`config.mk`:
```
export PLATFORM = ihp-sg13g2
export DESIGN_NAME = dt_preimage_finder
export DESIGN_NICKNAME = d
export VERILOG_FILES = /design/src/rtl/dt_sweep_pkg.sv /design/src/rtl/dt_tag_pipe.sv /design/src/rtl/dt_preimage_finder.sv
export SDC_FILE = /design/constraint.sdc
export NUM_CORES = 1
export LEC_CHECK = 0
export BUFFER_PORTS_ARGS = -buffer_cell sg13g2_buf_2
export CORE_MARGIN = 22
export CORE_UTILIZATION = 59
export DETAILED_ROUTE_END_ITERATION = 16
export GPL_TIMING_DRIVEN = 0
export PLACE_DENSITY = 0.86
export SYNTH_ARGS = -nofsm -noshare
export SYNTH_HDL_FRONTEND = slang
export SYNTH_HIERARCHICAL = 1
export SYNTH_SLANG_ARGS = --single-unit
```
`constraint.sdc`:
```
create_clock -name clk -period 3.2 [get_ports clk]
set_input_delay 0.16 -clock clk [delete_from_list [all_inputs] [get_ports clk]]
set_output_delay 0.16 -clock clk [all_outputs]
set_load 0.01 [all_outputs]
```
`src/rtl/dt_sweep_pkg.sv`:
```
// Shared types for the decision-tree input sweeper.
// Holds FSM states, default widths and the in-flight tag layout.
package dt_sweep_pkg;

  localparam int DEF_IN_W  = 8;
  localparam int DEF_OUT_W = 7;

  typedef enum logic [1:0] {
    S_IDLE,
    S_SWEEP,
    S_DRAIN,
    S_DONE
  } state_e;

  typedef struct packed {
    logic                valid;
    logic [DEF_IN_W-1:0] value;
  } tag_t;

endpackage

```
`src/rtl/dt_tag_pipe.sv`:
```
// LAT-deep tag shift register with synchronous flush.
// Keeps candidate tags aligned with a registered classifier.
module dt_tag_pipe
  import dt_sweep_pkg::*;
#(
  parameter int  LAT = 1,
  parameter type T   = tag_t
) (
  input  logic clk,
  input  logic rst,
  input  logic flush_i,
  input  T     tag_i,
  output T     tag_o
);

  T stage_q [LAT];

  always_ff @(posedge clk or posedge rst) begin
    if (rst) begin
      for (int i = 0; i < LAT; i++)
        stage_q[i] <= '0;
    end else if (flush_i) begin
      for (int i = 0; i < LAT; i++)
        stage_q[i] <= '0;
    end else begin
      stage_q[0] <= tag_i;
      for (int i = 1; i < LAT; i++)
        stage_q[i] <= stage_q[i-1];
    end
  end

  assign tag_o = stage_q[LAT-1];

endmodule

```
`src/rtl/dt_preimage_finder.sv`:
```
// Sweeps every input through an external classifier and reports
// the lowest input hitting a target class plus the hit count.
module dt_preimage_finder
  import dt_sweep_pkg::*;
#(
  parameter int IN_W  = DEF_IN_W,
  parameter int OUT_W = DEF_OUT_W,
  parameter int LAT   = 1
) (
  input  logic             clk,
  input  logic             rst,
  input  logic             req_valid,
  output logic             req_ready,
  input  logic [OUT_W-1:0] req_target,
  input  logic             req_stop_first,
  output logic [IN_W-1:0]  cand_o,
  output logic             cand_valid,
  input  logic [OUT_W-1:0] cls_i,
  output logic             res_valid,
  input  logic             res_ready,
  output logic             res_found,
  output logic [IN_W-1:0]  res_first,
  output logic [IN_W:0]    res_count
);

  typedef struct packed {
    logic            valid;
    logic [IN_W-1:0] value;
  } ptag_t;

  localparam logic [IN_W:0] LAST  = (IN_W+1)'((1 << IN_W) - 1);
  localparam logic [IN_W:0] DLAST = (IN_W+1)'(LAT - 1);

  state_e           st_q, st_d;
  logic [IN_W:0]    cnt_q, cnt_d;
  logic [OUT_W-1:0] tgt_q, tgt_d;
  logic             stop_q, stop_d;
  logic             found_q, found_d;
  logic [IN_W-1:0]  first_q, first_d;
  logic [IN_W:0]    count_q, count_d;

  ptag_t tag_in, tag_out;
  logic  hit, halt, flush;

  assign hit  = tag_out.valid && (cls_i == tgt_q);
  assign halt = hit && stop_q;

  assign tag_in.valid = cand_valid;
  assign tag_in.value = cnt_q[IN_W-1:0];

  dt_tag_pipe #(
    .LAT (LAT),
    .T   (ptag_t)
  ) u_pipe (
    .clk     (clk),
    .rst     (rst),
    .flush_i (flush),
    .tag_i   (tag_in),
    .tag_o   (tag_out)
  );

  always_ff @(posedge clk or posedge rst) begin
    if (rst) begin
      st_q    <= S_IDLE;
      cnt_q   <= '0;
      tgt_q   <= '0;
      stop_q  <= 1'b0;
      found_q <= 1'b0;
      first_q <= '0;
      count_q <= '0;
    end else begin
      st_q    <= st_d;
      cnt_q   <= cnt_d;
      tgt_q   <= tgt_d;
      stop_q  <= stop_d;
      found_q <= found_d;
      first_q <= first_d;
      count_q <= count_d;
    end
  end

  always_comb begin
    st_d       = st_q;
    cnt_d      = cnt_q;
    tgt_d      = tgt_q;
    stop_d     = stop_q;
    found_d    = found_q;
    first_d    = first_q;
    count_d    = count_q;
    req_ready  = 1'b0;
    cand_valid = 1'b0;
    res_valid  = 1'b0;
    flush      = 1'b0;

    if (hit) begin
      count_d = count_q + 1'b1;
      if (!found_q) begin
        found_d = 1'b1;
        first_d = tag_out.value;
      end
    end

    unique case (st_q)
      S_IDLE: begin
        req_ready = 1'b1;
        if (req_valid) begin
          tgt_d   = req_target;
          stop_d  = req_stop_first;
          cnt_d   = '0;
          count_d = '0;
          found_d = 1'b0;
          first_d = '0;
          st_d    = S_SWEEP;
        end
      end
      S_SWEEP: begin
        if (halt) begin
          flush = 1'b1;
          st_d  = S_DONE;
        end else begin
          cand_valid = 1'b1;
          cnt_d      = cnt_q + 1'b1;
          if (cnt_q == LAST) begin
            // counter is reused to time the drain
            cnt_d = '0;
            st_d  = S_DRAIN;
          end
        end
      end
      S_DRAIN: begin
        if (halt) begin
          flush = 1'b1;
          st_d  = S_DONE;
        end else begin
          cnt_d = cnt_q + 1'b1;
          if (cnt_q == DLAST)
            st_d = S_DONE;
        end
      end
      S_DONE: begin
        res_valid = 1'b1;
        if (res_ready)
          st_d = S_IDLE;
      end
      default: st_d = S_IDLE;
    endcase
  end

  assign cand_o    = cnt_q[IN_W-1:0];
  assign res_found = found_q;
  assign res_first = first_q;
  assign res_count = count_q;

endmodule

```
==> flow_summary.yaml <==
cts:
  clock-root-buffer: "sg13g2_buf_4"
  cts_max_path_buffers: 2
  cts_repair_resize_count: 0
  htree_levels: 3
  hold_fix_buffers_at_cts: 0
  cts.sink_count: 46
  post-cts-setup-buffers: 0
  clock_tree_from_tritoncts: "done"
  cts_made_buffers: 9
  path_clk_slew_ps: 50
  clk_latency_ps: 220
routing:
  drt-vias-per-instance: 6.11
  drc: 0
  drt_pass1_iterations: 4
  via_count: 1857
  detail_route.iter0.violations: 99
  route.final.wire_length_mm: 7.66
  route.antenna.remaining_nets: 0
  routed_length_per_instance_um: 25.2
setup_path:
  worstPathMaxFanout: 8
  rrSetupSlack_ps: 1630
  r2r-end: "res_first[5]"
  critPathCaptureType: "output pin"
  critPathLaunchType: "flip-flop"
  timing.reg2reg.worst_path_depth: 7
  cp.arrival_ps: 1470
  reg2reg_from: "tgt_q[2]"
  cp.required_ps: 3040
  critPathKind: "reg -> out"
cells_and_area:
  antenna_cells: 0
  area_delta_synth_final_pct: 16.6
  design_area_sq_um: 4810
  drive_above_1_share_pct: 20.1
  nNetsFinal: 323
  final_cells: 304
global_routing:
  grt_usage_pct: 6.65
  pin_count_of_the_biggest_net_entering_global_routing: 9
  grt_antenna_before_repair: 0
  globalRouteOverflowTotal: 0
  grt_pass1_wl_mm: 11.8
  first_global_vias: 1902
placement:
  routabilityCongestion: 0.495
  post-place-ws_ps: 1570
  io_buffer_count: 47
  dp.cells: 293
  postPlaceCellArea_sq_um: 4670
  place_hpwl_mm: 5.87
timing:
  grt_setup_unrepaired: "false"
  timing_max_transition_violations_final: 0
  finalCritPeriodShare_pct: 51.0
  fmaxAchievable_mhz: 613
  report.final.hold_viol_count: 0
  fin_skew_ps: 5.73
  worst_slack_ps: 1570
  tns_ps: 0
  worst-slew-pin-transition_ps: 379
  finalSetupViolCount: 0
  period_needed_ps: 1630
  number_of_max_fanout_violations_in_the_final_report: 0
  slew_headroom_pct: 84.9
synth:
  synth.lib_cells_used.distinct: 29
  synth_top_cell_area_share_pct: 54.6
  post_synth.cell_area_avg_sq_um: 17.9
  synthDominantAreaCellType: "sg13g2_dfrbpq_1"
  synth_top_cells_by_area: "sg13g2_dfrbpq_1 55%, sg13g2_mux2_1 4.0%, sg13g2_xnor2_1 3.9%"
  seq_area_frac_synth_pct: 54.6
  yosys_register_bits: 46
  mappedNetlistArea_sq_um: 4130
  synth.net_count: 249
  synth.most_common_cell: "sg13g2_dfrbpq_1"
  ys_top_cells_by_count: "46 x sg13g2_dfrbpq_1, 17 x sg13g2_nand2_1, 16 x sg13g2_a21oi_1, 15 x sg13g2_nor2_1, 14 x sg13g2_buf_1"
  yosys_warnings: 4
  synthFlopType: "sg13g2_dfrbpq_1"
  syn_inst: 230
floorplan:
  placementRows: 21
  start_util_pct: 62.2
  full_die_area_sq_um: 16300
  n_tap_cell: 0
  core_area_sq_um: 6630
  die_w_um: 128
  die_h_um: 128
  boundaryPins: 48
run_status:
  result_of_the_run: "completed"
pwr:
  power.leakage_nw: 141
  power-per-cell-area_nw_per_um2: 374
  irDropWorstVdd_uv: 3360
job:
  max-cap-violations: 0
hold_path:
  hold-path-cell-count: 2
  endpoint_of_the_worst_hold_path: "st_q[0]"
  hold_path.startpoint: "res_ready"
  min-delay-path-class: "in -> reg"
## area by class of cell
class	count	area, sq um
inverters	8	43.5
plain buffers	17	143
multi-input cells	159	1690
repair buffers	63	543
clock inverters	2	10.9
flip-flops and latches	46	2250
fillers	305	1820
clock buffers	9	131
## placed cells by master (no fill, tap or decap), drive strengths merged, types with 10 or more instances in the layout
cell type | Yosys | layout
nand2 | 17 | 17
nand3 | 10 | 10
inv | 8 | 10
nor2 | 15 | 15
xnor2 | 11 | 11
a21oi | 16 | 16
dfrbpq | 46 | 46
buf | 17 | 89
nand2b | 11 | 11
## state kept, by name, summed over array words and instances (netlist names)
| register | cells |
|---|---|
| res_found | 1 |
| tgt_q | 7 |
| cnt_q | 9 |
| res_first | 8 |
| stop_q | 1 |
| st_q | 2 |
| u_pipe/tag_o | 9 |
| res_count | 9 |
## per-stage QoR
stage | util [%] | total power [mW] | hold slack [ps]
2_1_floorplan | - | 1.41 | 243
3_3_place_gp | 68.7 | 1.55 | 267
3_5_place_dp | 70.4 | 1.58 | 268
4_1_cts | 72.6 | 1.81 | 87.3
5_1_grt | 72.6 | 1.89 | 74.9
6_report | 72.6 | 1.80 | 92.2
## how the worst max path moves through the flow
| stage | startpoint | to | depth (start not counted) |
|---|---|---|---|
| floorplan | tgt_q[2] | u_pipe/tag_o[0] | 6 |
| global placement | cls_i[2] | u_pipe/tag_o[4] | 7 |
| detailed placement | cls_i[2] | res_first[5] | 8 |
| CTS | tgt_q[2] | cand_valid | 8 |
| global route | tgt_q[2] | res_first[1] | 7 |
| finish | tgt_q[2] | cand_valid | 8 |
## logic make-up after synthesis
kind of cell	synth area share [%]
multiplexers	3.96
XOR/XNOR	5.98
AO/OA/AOI/OAI	7.74
buffers and inverters	4.53
AND/OR/NAND/NOR	23.2
flip-flops	54.6
## where the power goes
part | total, mW | switching, mW | internal, mW
sequential | 1.16 | 0.102 | 1.06
clock | 0.226 | 0.120 | 0.105
combinational | 0.411 | 0.195 | 0.217
total | 1.80 | 0.418 | 1.38
## worst max-delay path, cell delays in order (launching register included)
cell and delay [ps]:
sg13g2_dfrbpq_1 200, sg13g2_xnor2_1 120, sg13g2_and4_1 180, sg13g2_buf_1 130, sg13g2_and3_1 160, sg13g2_buf_2 90
sg13g2_buf_1 150, sg13g2_nor2_1 100, sg13g2_buf_2 100
## routing by layer
layer | wire, um | GRT usage [%] | vias up
Metal3 | 3340 | 10.4 | 40
Metal1 | - | - | 971
Metal2 | 4100 | 17.1 | 844
Metal5 | 11 | 0 | -
Metal4 | 199 | 0 | 2
No activity file was read; power rests on OpenSTA's default activity.
